`src/rtl/cla_seq_ctrl.sv`:
```
`default_nettype none
// ============================================================================
// Module      : cla_seq_ctrl
// Description : Multi-cycle wide adder sequencer. Reuses one external 4-bit
//               carry-look-ahead slice, LS nibble first, feeding the
//               registered slice carry-out back as the next carry-in.
// Revision    : 1.0 - initial release
// ============================================================================
module cla_seq_ctrl #(
    parameter int NSLICE = 4
) (
    input  logic                  clk,
    input  logic                  rst_n,
    input  logic                  i_start,
    input  logic [4*NSLICE-1:0]   i_a,
    input  logic [4*NSLICE-1:0]   i_b,
    input  logic                  i_cin,
    output logic                  o_busy,
    output logic                  o_done,
    output logic [4*NSLICE-1:0]   o_sum,
    output logic                  o_cout,
    output logic [3:0]            o_slc_a,
    output logic [3:0]            o_slc_b,
    output logic                  o_slc_cin,
    input  logic [3:0]            i_slc_sum,
    input  logic                  i_slc_cout
);

    localparam int c_W     = 4 * NSLICE;
    localparam int c_IDX_W = (NSLICE > 1) ? $clog2(NSLICE) : 1;
    localparam logic [c_IDX_W-1:0] c_IDX_LAST = c_IDX_W'(NSLICE - 1);

    typedef enum logic [1:0] {
        S_IDLE = 2'd0,
        S_RUN  = 2'd1,
        S_DONE = 2'd2
    } state_t;

    state_t               r_state;
    logic [c_IDX_W-1:0]   r_idx;
    logic [c_W-1:0]       r_a;
    logic [c_W-1:0]       r_b;
    logic                 r_carry;
    logic [c_W-1:0]       r_sum;
    logic                 r_cout;
    logic                 r_busy;
    logic                 r_done;

    logic [3:0]           w_slc_a;
    logic [3:0]           w_slc_b;
    logic                 w_slc_cin;

    // Sequencer FSM: accept operands, walk nibbles through the slice, pulse done
    always_ff @(posedge clk or negedge rst_n) begin
        if (!rst_n) begin
            r_state <= S_IDLE;
            r_idx   <= '0;
            r_a     <= '0;
            r_b     <= '0;
            r_carry <= 1'b0;
            r_sum   <= '0;
            r_cout  <= 1'b0;
            r_busy  <= 1'b0;
            r_done  <= 1'b0;
        end else begin
            case (r_state)
                S_IDLE: begin
                    r_done <= 1'b0;
                    if (i_start) begin
                        r_a     <= i_a;
                        r_b     <= i_b;
                        r_carry <= i_cin;
                        r_idx   <= '0;
                        r_busy  <= 1'b1;
                        r_state <= S_RUN;
                    end
                end
                S_RUN: begin
                    r_sum[4*r_idx +: 4] <= i_slc_sum;
                    r_carry             <= i_slc_cout;
                    if (r_idx == c_IDX_LAST) begin
                        // Last nibble: its carry-out is the final carry
                        r_cout  <= i_slc_cout;
                        r_idx   <= '0;
                        r_busy  <= 1'b0;
                        r_done  <= 1'b1;
                        r_state <= S_DONE;
                    end else begin
                        r_idx <= r_idx + 1'b1;
                    end
                end
                S_DONE: begin
                    // start is not looked at here; a held start is seen next cycle
                    r_done  <= 1'b0;
                    r_state <= S_IDLE;
                end
                default: begin
                    r_state <= S_IDLE;
                    r_busy  <= 1'b0;
                    r_done  <= 1'b0;
                end
            endcase
        end
    end

    // Slice drive: current nibble pair and carry while running, zeros otherwise
    always_comb begin
        w_slc_a   = 4'h0;
        w_slc_b   = 4'h0;
        w_slc_cin = 1'b0;
        if (r_state == S_RUN) begin
            w_slc_a   = r_a[4*r_idx +: 4];
            w_slc_b   = r_b[4*r_idx +: 4];
            w_slc_cin = r_carry;
        end
    end

    assign o_busy    = r_busy;
    assign o_done    = r_done;
    assign o_sum     = r_sum;
    assign o_cout    = r_cout;
    assign o_slc_a   = w_slc_a;
    assign o_slc_b   = w_slc_b;
    assign o_slc_cin = w_slc_cin;

endmodule
`default_nettype wire

```
`config.mk`:
```
export PLATFORM = asap7
export DESIGN_NAME = cla_seq_ctrl
export DESIGN_NICKNAME = d
export VERILOG_FILES = /design/src/rtl/cla_seq_ctrl.sv
export SDC_FILE = /design/constraint.sdc
export NUM_CORES = 1
export LEC_CHECK = 0
export ABC_AREA = 1
export BUFFER_PORTS_ARGS = -buffer_cell BUFx2_ASAP7_75t_R
export CAP_MARGIN = 20
export CORE_ASPECT_RATIO = 0.75
export CORE_MARGIN = 1
export CORE_UTILIZATION = 51
export CORNER = BC
export DETAILED_ROUTE_END_ITERATION = 8
export GPL_TIMING_DRIVEN = 0
export PLACE_DENSITY_LB_ADDON = 0.1
export SLEW_MARGIN = 20
export SYNTH_ARGS = -nofsm -noshare
export SYNTH_HDL_FRONTEND = slang
export SYNTH_SLANG_ARGS = --single-unit
```
`constraint.sdc`:
```
# times in ps, capacitances in fF
create_clock -name clk -period 165 [get_ports clk]
set_input_delay 16.5 -clock clk [delete_from_list [all_inputs] [get_ports clk]]
set_output_delay 16.5 -clock clk [all_outputs]
set_load 0.5 [all_outputs]
```
==> impl_results.md, run 1 <==
* Status: finished with violations
* Failing checks: negative setup slack
* Power Density at 49900 nW/um^2
* Root Buffer Master: BUFx4
* Worst-path clk slew at 23 ps
* Multi-input gate area at 21.2 sq um
* Fraction of layout cells with a size suffix above 1 at 43.7%
* Drt drc at 0
* Layout Skew at 3.73 ps
* Initial Util at 53.0%
* # rows at 29
* Worst VDD drop at 18400 uV
* P_leak at 0.0328 uW
* Critical Path Fanout Max at 5
* First-pass GRT wire length at 1620 um
* Startpoint Class: flop
* Setup_tns at -301 ps
* Synth Instances at 293
* Die ar. at 129 sq um
* Drt total wl at 1000 um
* Max-cap violation count at 0
* Crit path DAT at 183 ps
* Slew Limit Fails at 0
* DP Wirelength at 631 um
* HP Class: in2reg
* Die X at 12.8 um
* Area Overhead vs Synth at 45.8%
* Fmax at 5.00 GHz
* Hold Violations, Final at 0
* # IOs at 69
* Antenna Violating Nets Remaining at 0
* Largest net degree at the start of global routing at 57
* GP Congestion at 0.524
* Congestion Overflow GR at 0
* Syn avg cell area at 0.152 sq um
* Vias at 3503
* DRT iter0 DRCs at 64
* Post-DR vias/cell at 5.93
* Distinct cells, synth at 22
* Pre-antenna DRT Iters at 4
* Slew margin rel. at 36.8%
* Fin crit period at 200 ps
* Die Span Y at 10.1 um
* Pre-CTS WS at -17.0 ps
* GRT Overall Usage at 9.74%
* Final worst-path cycle share at 121%
* Avg WL per Cell at 1.69 um
* Max incr delay on CP at 49 ps
* FF+latch count, synth at 56
* CP Capture Type: output pin
* Fill cells at 416
* Mapped Area at 44.6 sq um
* Crit path cell chain: BUFx3 > INVx4 > BUFx6f > NOR2x1 > OAI21x1 > AOI21x1 > BUFx2
* Setup slack after layout at -34.8 ps
* I/O Buffers at 68
* CTS tree: done
* Register area share after synthesis at 47.6%
* Worst-margin pin slew at 202 ps
* Critical path class: reg2out
* CTS Buf Count at 5
* Register area at 21.2 sq um
* Vias in the first global route at 3519
* Worst Path Required at 149 ps
* CORE AREA at 84.1 sq um
* Worst-Skew Late Latency at 45 ps
* Number of setup violations in the final report at 31
* CTS Buffer Depth at 2
* Layout net count at 573
* CTS Sinks at 56
* Slowest CP cell: DFFASRHQNx1
* # diodes at 0
* Unrepaired setup endpoints after global routing: true
* H-tree levels at 2
* Synth Warn # at 1
[stage by stage]
step           std cells  hold WS [ps]  utilization (%)  area [sq um]  total power, uW
6_report             591          1.47             77.3          65.0             3240
5_1_grt              591          1.23             77.3          65.0             3350
4_1_cts              583         0.621             75.2          63.3             3150
3_5_place_dp         474          31.8             63.8          53.7             2590
3_3_place_gp         474          31.5             63.8          53.7             2570
2_1_floorplan        348        -0.403                -          47.0             2260
[synth_stat cells]
| master | n | area (sq um) |
|---|---|---|
| AND2x2 | 2 | 0.175 |
| NOR2x2 | 3 | 0.437 |
| BUFx2 | 1 | 0.0729 |
| NAND3x1 | 5 | 0.802 |
| NAND2x2 | 2 | 0.292 |
| BUFx12f | 3 | 0.787 |
| OA21x2 | 1 | 0.102 |
| OAI21x1 | 71 | 8.28 |
| BUFx3 | 4 | 0.350 |
| AOI21x1 | 13 | 1.52 |
| AND2x4 | 1 | 0.146 |
| AO21x1 | 1 | 0.0875 |
| OR2x2 | 2 | 0.175 |
| NOR2x1 | 43 | 3.76 |
| INVx2 | 2 | 0.117 |
| BUFx6f | 3 | 0.437 |
| INVx1 | 27 | 1.18 |
| BUFx4f | 3 | 0.350 |
| INVx3 | 1 | 0.0729 |
| DFFASRHQNx1 | 56 | 21.2 |
| TIEHIx1 | 1 | 0.0437 |
| NAND2x1 | 48 | 4.20 |
[power by group]
group	internal, uW	switching, uW	total [uW]
Sequential	870	190	1060
Clock	125	163	289
Combinational	857	1040	1900
Total	1850	1390	3240
[path summary, 6_finish.rpt]
path	from	end	slack (ps)	cells past startpoint
worst max-delay path	r_idx[0]	o_slc_b[2]	-35	7
worst min-delay path	i_slc_sum[1]	o_sum[13]	1	4
worst max register to register	r_state[1]	o_sum[15]	-4	7
worst min register to register	r_b[5]	r_b[5]	39	1
max in group asynchronous	rst_n	o_sum[1]	116	1
min in group asynchronous	rst_n	o_sum[13]	3	1
[critical path, delay by kind of cell, from the launching register on]
family | cells | cell delay [ps]
buf+inv | 4 | 59
compound gates | 2 | 21
simple gates | 1 | 9
flops | 1 | 49
[timing repair]
action / CTS / global route
hold buffers: 77 / 0
cloned: 7 / 3
setup buffers: 17 / 8
endpoints found under the hold margin: 53 / 0
pin swaps: 2 / 11
resized for setup: 33 / 30
endpoints found under the setup margin: 51 / 38
[per-layer routing]
layer | up-vias | global-route usage (%) | wire length, um
M7 | - | 0 | 0
M6 | 0 | 0 | 0
M5 | 0 | 2.53 | 34
M4 | 39 | 2.61 | 83
M3 | 183 | 19.7 | 497
M2 | 1934 | 22.7 | 384
M1 | 1347 | - | -
[cells by family (layout without fill, tap and decap cells)]
logic type             Yosys count  count (layout)  synth area share (%)
AO/OA/AOI/OAI                   86              86                  22.4
buffers and inverters           44             228                  7.55
AND/OR/NAND/NOR                106             107                  22.4
flip-flops                      56              56                  47.6
other                            1              56                0.0980
[state kept, by name, indices dropped and copies added (netlist names)]
register  cells
o_sum        16
o_cout        1
o_busy        1
r_idx         2
r_a          16
r_carry       1
o_done        1
r_b          16
r_state       2
[cell type report]
cell class                 instances  share of cell area, %
buffer                            13                   3.09
clock buffer                       7                   1.26
clock inverter                     1                  0.112
inverter                          30                   2.20
multi-input combinational        193                   32.6
sequential                        56                   32.6
tap                               58                   2.60
tie                               56                   3.77
timing repair buffer             177                   21.7
[placed cells by master, fill, tap and decap left out, types with 13 or more instances in the layout]
cell / n
BUFx2: 144
OAI21x1: 71
DFFASRHQNx1: 56
TIEHIx1: 56
NOR2x1: 40
NAND2x1: 32
INVx1: 26
BUFx3: 22
BUFx6f: 19
NAND2x2: 18
AOI21x1: 13
Note: power is estimated with default switching activity, not from simulation.
==> inputs of run 2 (changes only) <==
--- a/config.mk
+++ b/config.mk
@@ -5,12 +5,11 @@
 export SDC_FILE = /design/constraint.sdc
 export NUM_CORES = 1
 export LEC_CHECK = 0
-export ABC_AREA = 1
 export BUFFER_PORTS_ARGS = -buffer_cell BUFx2_ASAP7_75t_R
 export CAP_MARGIN = 20
 export CORE_ASPECT_RATIO = 0.75
 export CORE_MARGIN = 1
-export CORE_UTILIZATION = 51
+export CORE_UTILIZATION = 50
 export CORNER = BC
 export DETAILED_ROUTE_END_ITERATION = 8
 export GPL_TIMING_DRIVEN = 0
==> run 2 against run 1 <==
- combinational power about the same
- register-to-register slack worse by 6 ps
- design area down 5.7%
- the flow finishes with violations (negative hold slack, negative setup slack)
- largest cell class unchanged
- first-iteration DRC count up 16%
- fmax about the same
==> impl_results.md, run 2 <==
* Most common cell after layout, fill and taps aside: BUFx2
* Register area share after synthesis at 52.7% (+5.2 points)
* Slew margin rel. at 40.0% (+3.3 points)
* Commonest cells after routing, fill and taps aside: 135 x BUFx2, 56 x DFFASRHQNx1, 56 x TIEHIx1
* GRT Overall Usage at 9.83% (+0.089 points)
* Mapped Area at 40.3 sq um (-9.8%)
* Clk pwr share at 5.9% (-3.0 points)
* Congestion Overflow GR at 0 (unchanged)
* FF+latch count, synth at 56 (unchanged)
* Largest net degree at the start of global routing at 57 (unchanged)
* Startpoint Class: flop
* Setup_tns at -424 ps (-123 ps)
* Simple-Gate Fraction of Synth Area at 22.4% (about the same)
* Failing checks: negative hold slack, negative setup slack
* Syn avg cell area at 0.153 sq um (+0.52%)
* Initial Util at 51.6% (-1.4 points)
* Vias at 3526 (+0.66%)
* CTS Buffer Depth at 2 (unchanged)
* First-pass GRT wire length at 1550 um (-4.9%)
* # IOs at 69 (unchanged)
* Synth Instances at 263 (-10%)
* Pre-antenna DRT Iters at 2 (-2)
* Fraction of synthesized cell area in xor and xnor cells at 0% (unchanged)
* Root Buffer Master: BUFx2
* Max incr delay on CP at 48 ps (about the same)
* Area Overhead vs Synth at 52.3%
* Switching power at 1170 uW (-16%)
* Internal at 2020 uW (+9.0%)
* Switching share of total power at 36.6% (-6.3 points)
* CTS Buf Count at 5 (unchanged)
* Crit path cell chain: BUFx6f > INVx3 > AND3x4 > AO33x2 > BUFx3
* Die X at 12.4 um (-3.4%)
* Layout net count at 526 (-8.2%)
* Post-DR vias/cell at 6.54 (+10%)
* P_leak at 0.0325 uW (-1.0%)
* Compound-Gate Fraction of Synth Area at 16.3% (-6.1 points)
* Post-synth ARST share at 100% (unchanged)
* Die ar. at 121 sq um (-6.6%)
* Final worst-path cycle share at 121% (about the same)
* Comb power frac at 60.4% (+2.0 points)
* Unrepaired setup endpoints after global routing: true
* Worst Path Required at 149 ps (about the same)
* Post-synth top area cell: DFFASRHQNx1
* CTS tree: done
* Status: finished with violations
* Antenna Violating Nets Remaining at 0 (unchanged)
* Crit path DAT at 183 ps (about the same)
* Drt total wl at 1020 um (+2.1%)
* Die Span Y at 9.77 um (-3.3%)
* Vias in the first global route at 3335 (-5.2%)
* Drt drc at 0 (unchanged)
* Flop pwr share at 33.7% (+1.0 points)
* Main synth FF type: DFFASRHQNx1
* DP Wirelength at 605 um (-4.1%)
* # diodes at 0 (unchanged)
* CORE AREA at 78.0 sq um (-7.3%)
* Slowest CP cell: DFFASRHQNx1
* Setup slack after layout at -34.8 ps (+0.0569 ps)
* Worst VDD drop at 19200 uV (+4.5%)
* Slew Limit Fails at 0 (unchanged)
* DRT iter0 DRCs at 74 (+16%)
* Top cell type's share of synthesized area at 52.7% (+5.2 points)
* GP Congestion at 0.556 (+6.0%)
* Fraction of layout cells with a size suffix above 1 at 50.7% (+7.0 points)
* Number of setup violations in the final report at 38 (+23%)
* CP Capture Type: output pin
* Synth Warn # at 1 (unchanged)
* Power Density at 52000 nW/um^2 (+4.2%)
* Worst-path clk slew at 33 ps (+10 ps)
* Synth area leaders: DFFASRHQNx1 53%, AO21x1 8.7%, NOR2x1 7.2%
* Fin crit period at 200 ps (-0.0569 ps)
* Avg WL per Cell at 1.89 um (+12%)
* I/O Buffers at 68 (unchanged)
* Fmax at 5.01 GHz (about the same)
* Critical Path Fanout Max at 10 (+5)
* Critical path class: reg2out
* Distinct cells, synth at 30 (+36%)
* Worst-margin pin slew at 192 ps (-10.5 ps)
* Share of synthesized cell area in full adder, half adder and majority cells at 0% (unchanged)
* Hold Violations, Final at 2 (+2)
* Fill cells at 361 (-13%)
* Largest family of logic cells by synthesized area: simple AND/OR/NAND/NOR gates
* Count leader, synth: DFFASRHQNx1
* H-tree levels at 2 (unchanged)
* Max-cap violation count at 0 (unchanged)
* Worst-Skew Late Latency at 42 ps (-2 ps)
* # rows at 28 (-3.4%)
* HP Class: in2async
* Layout Skew at 4.76 ps (+1.03 ps)
* Final core occ at 78.6% (+1.3 points)
* CTS Sinks at 56 (unchanged)
* Worst hold slack at -0.296 ps (-1.77 ps)
* Most frequent cells after synthesis: 56 x DFFASRHQNx1, 40 x AO21x1, 33 x NOR2x1, 32 x NAND2x1, 22 x INVx1
## run 2: cell count changes after synthesis, sizes merged, moves of 4 or more
cell / before / now
AND3: 0 / 6
AND4: 0 / 6
AND5: 0 / 8
AO21: 1 / 48
AO33: 0 / 8
AOI21: 13 / 0
BUF: 14 / 20
INV: 30 / 25
NAND2: 50 / 32
NAND3: 5 / 0
NOR2: 46 / 33
OA21: 1 / 5
OAI21: 71 / 1
OR5: 0 / 4
## run 2: metrics by stage
stage	worst slack (ps)	area, sq um	instances	total power, uW
2_1_floorplan	18.4	42.7	318	2130
3_3_place_gp	-4.32	49.3	442	2440
3_5_place_dp	-4.05	49.3	442	2460
4_1_cts	-32.8	56.5	525	2830
5_1_grt	-40.3	61.3	539	3280
6_report	-34.8	61.3	539	3190
## run 2: worst max-delay path, delay by kind of cell (launching register included)
| family | cells | cell delay [ps] |
|---|---|---|
| AND/OR/NAND/NOR | 1 | 23 |
| flip-flops | 1 | 48 |
| buffers and inverters | 3 | 38 |
| AO/OA/AOI/OAI | 1 | 30 |
## run 2: cell type report
class	instances	area (sq um)	share of cell area (%)
Sequential cell	56	21.2	34.6
Multi-Input combinational cell	161	17.3	28.2
Timing Repair Buffer	161	13.7	22.4
Buffer	19	3.34	5.45
Tie cell	56	2.45	4.00
Tap cell	56	1.63	2.66
Inverter	25	1.22	2.00
Clock buffer	5	0.365	0.595
## run 2: cell families (layout without fill, tap and decap cells)
| family | count (synthesis) | count (layout) |
|---|---|---|
| other cells | 1 | 56 |
| flops | 56 | 56 |
| buf+inv | 45 | 210 |
| compound gates | 65 | 65 |
| simple gates | 96 | 96 |
## run 2: metal layers
| layer | routed length (um) | GRT usage [%] |
|---|---|---|
| M2 | 361 | 23.6 |
| M3 | 474 | 18.6 |
| M4 | 142 | 3.04 |
| M5 | 42 | 3.19 |
| M6 | 0 | 0 |
| M7 | 0 | 0 |
## run 2: path summary, 6_finish.rpt
kind	startpoint	to	depth (start not counted)	slack (ps)
worst max-delay path	r_idx[1]	o_slc_b[2]	5	-35
worst min-delay path	rst_n	r_b[0]	1	-0.3
worst max register to register	r_state[1]	r_b[15]	6	-10
worst min register to register	o_sum[12]	o_sum[12]	2	49
max in group asynchronous	rst_n	o_sum[3]	1	122
min in group clk	i_cin	r_carry	4	6
## run 2: power groups by stage
stage                     Sequential, uW  Clock, uW  Combinational [uW]
final                               1080        188                1920
after global routing                1090        200                1990
after CTS                           1030        190                1610
after detailed placement            1040          0                1410
after global placement              1040          0                1400
after floorplan                     1030          0                1110
## run 2: repair_timing
item                       4_1_cts  5_1_grt
setup endpoints to repair        9       58
hold endpoints to repair        38        1
pin swaps                       15        4
hold buffers                    69        1
cloned                           1        7
gates resized for setup         38       68
setup buffers                    8        9
==> inputs of run 3 (changes only) <==
--- a/config.mk
+++ b/config.mk
@@ -7,9 +7,11 @@
 export LEC_CHECK = 0
 export BUFFER_PORTS_ARGS = -buffer_cell BUFx2_ASAP7_75t_R
 export CAP_MARGIN = 20
+export CELL_PAD_IN_SITES_DETAIL_PLACEMENT = 1
+export CELL_PAD_IN_SITES_GLOBAL_PLACEMENT = 2
 export CORE_ASPECT_RATIO = 0.75
 export CORE_MARGIN = 1
-export CORE_UTILIZATION = 50
+export CORE_UTILIZATION = 33
 export CORNER = BC
 export DETAILED_ROUTE_END_ITERATION = 8
 export GPL_TIMING_DRIVEN = 0
==> run 3 against run 2 <==
- the run ends with negative setup slack unresolved
- sequential power barely moved
- combinational power fell by 6%
- critical path depth did not move
- first-iteration DRC count fell by 36%
- via count fell by 5.3%
- cell count rose by 2.6%
- setup slack improved by 0.56 ps
- global-route usage fell by 2.5 points
- critical endpoint is now o_slc_b[1]
- largest cell class unchanged
==> impl_results.md, run 3 (synthesis results as in run 2) <==
* Status: finished with violations
* Failing checks: negative setup slack
* Worst Path Required at 149 ps (about the same)
* # diodes at 0 (unchanged)
* CTS tree: done
* GP Congestion at 0.540 (-2.9%)
* DRT iter0 DRCs at 47 (-36%)
* Final core occ at 50.5% (-28 points)
* Reg2reg path depth at 6 (unchanged)
* Fraction of layout cells with a size suffix above 1 at 48.0% (-2.7 points)
* Layout net count at 524 (-0.38%)
* Max-cap violation count at 0 (unchanged)
* Critical path class: reg2out
* Drt total wl at 1050 um (+2.4%)
* Setup slack after layout at -34.2 ps (+0.558 ps)
* Initial Util at 33.6% (-18 points)
* Die Span Y at 11.6 um (+18%)
* GRT Overall Usage at 7.36% (-2.5 points)
* HP Class: in2reg
* Congestion Overflow GR at 0 (unchanged)
* H-tree levels at 2 (unchanged)
* CTS Buffer Depth at 2 (unchanged)
* Worst R2R Start: r_state[1]
* Worst VDD drop at 9240 uV (-52%)
* Unrepaired setup endpoints after global routing: true
* # rows at 35 (+25%)
* Slew Limit Fails at 0 (unchanged)
* Largest net degree at the start of global routing at 57 (unchanged)
* First-pass GRT wire length at 1560 um (+1.2%)
* Flop2flop setup slack at -5 ps (+5 ps)
* Worst-margin pin slew at 182 ps (-10.0 ps)
* FF-to-FF End: r_a[2]
* Root Buffer Master: BUFx4
* CTS Buf Count at 5 (unchanged)
* Hold Violations, Final at 0 (-2)
* P_leak at 0.0313 uW (-3.7%)
* Hold Crit Start: i_a[13]
* Vias at 3340 (-5.3%)
* Crit path DAT at 183 ps (about the same)
* Commonest cells after routing, fill and taps aside: 132 x BUFx2, 56 x DFFASRHQNx1, 56 x TIEHIx1
* Hold worst-path end: r_a[13]
* Worst hold slack at 3.50 ps (+3.79 ps)
* Slew margin rel. at 43.2% (+3.1 points)
* Max incr delay on CP at 47 ps (about the same)
* DP Wirelength at 695 um (+15%)
* DRT M2 WL at 473 um (+31%)
* Number of setup violations in the final report at 26 (-32%)
* Worst-path clk slew at 23 ps (-9 ps)
* WHS Path Cells at 4
* Pre-antenna DRT Iters at 4 (+2)
* CORE AREA at 120 sq um (+54%)
* Startpoint Class: flop
* Critical Path Fanout Max at 8 (-2)
* Post-DR vias/cell at 6.04 (-7.7%)
* CTS Sinks at 56 (unchanged)
* Die ar. at 171 sq um (+41%)
* Setup crit start: r_state[0]
* I/O Buffers at 68 (unchanged)
* Crit path cell chain: BUFx6f > INVx5 > AND3x4 > AO33x2 > BUFx3
* Antenna Violating Nets Remaining at 0 (unchanged)
* Power, Total at 3140 uW (-1.5%)
* Layout Skew at 2.29 ps (-2.47 ps)
* Vias in the first global route at 3210 (-3.7%)
* Fmax at 5.02 GHz (+0.28%)
* Die X at 14.8 um (+19%)
* CP Capture Type: output pin
* Fin crit period at 199 ps (-0.558 ps)
* Slowest CP cell: DFFASRHQNx1
* Drt drc at 0 (unchanged)
* Wire length on M4 at 80 um (-44%)
* Final worst-path cycle share at 121% (-0.34 points)
* # IOs at 69 (unchanged)
* M3 routed WL at 449 um (-5.3%)
* Area Overhead vs Synth at 50.6%
* Most common cell after layout, fill and taps aside: BUFx2
* Avg WL per Cell at 1.89 um (-0.15%)
* Setup_tns at -313 ps (+111 ps)
* Worst-Skew Late Latency at 44 ps (about the same)
* Power Density at 51800 nW/um^2 (-0.38%)
==> run 3: changes by cell type in the layout (fill, tap and decap cells not counted), moves of 2 or more <==
cell    before  now
BUFx4        0    5
NOR2x2      26   13
BUFx2      135  132
BUFx3       20   23
BUFx8        0    2
BUFx6f      16    7
NOR2x1       7   20
BUFx4f       1    4
==> run 3: worst max path at each step <==
stage	to	slack, ps	depth (start not counted)
final	o_slc_b[1]	-34	5
after global routing	o_slc_a[0]	-41	5
after CTS	o_slc_b[1]	-36	5
after detailed placement	o_slc_b[1]	-9	5
after global placement	o_slc_b[1]	-7	5
after floorplan	r_idx[1]	18	5
==> run 3: metal layers <==
metal	global-route usage [%]	part of all wire (%)	vias up
M1	-	-	1278
M2	18.6	45	1868
M3	13.0	43	147
M4	2.47	7.6	47
M5	2.38	4.1	0
M6	0	0	0
M7	0	0	-
==> run 3: what timing repair did <==
item / in CTS / in global routing
setup endpoints to repair: 9 / 46
setup buffers: 8 / 6
gates resized for setup: 25 / 46
pin swaps: 8 / 17
cloned: 1 / 5
endpoints found under the hold margin: 39 / 0
hold buffers: 70 / 0
==> run 3: worst max-delay path: cells and delay by family, from the launching register on <==
kind            cells  cell delay [ps]
flops               1               47
compound gates      1               31
buf+inv             3               35
simple gates        1               24
==> run 3: final cells by class <==
| cell class | instances | area [sq um] |
|---|---|---|
| multi-input combinational | 161 | 16.5 |
| clock buffer | 7 | 0.860 |
| tap | 70 | 2.04 |
| inverter | 25 | 1.21 |
| buffer | 20 | 3.18 |
| timing repair buffer | 158 | 13.1 |
| fill | 826 | 59.3 |
| tie | 56 | 2.45 |
| sequential | 56 | 21.2 |
==> run 3: metrics by stage <==
step	instances	setup WS, ps	cell area, sq um
after floorplan	318	18.4	42.7
after global placement	456	-6.83	49.7
after detailed placement	456	-9.07	49.7
after CTS	542	-35.5	57.1
after global routing	553	-40.8	60.6
final	553	-34.2	60.6
==> run 3: report_power, final <==
group | switching (uW) | internal [uW]
combinational | 761 | 1040
clock | 157 | 128
sequential | 191 | 860
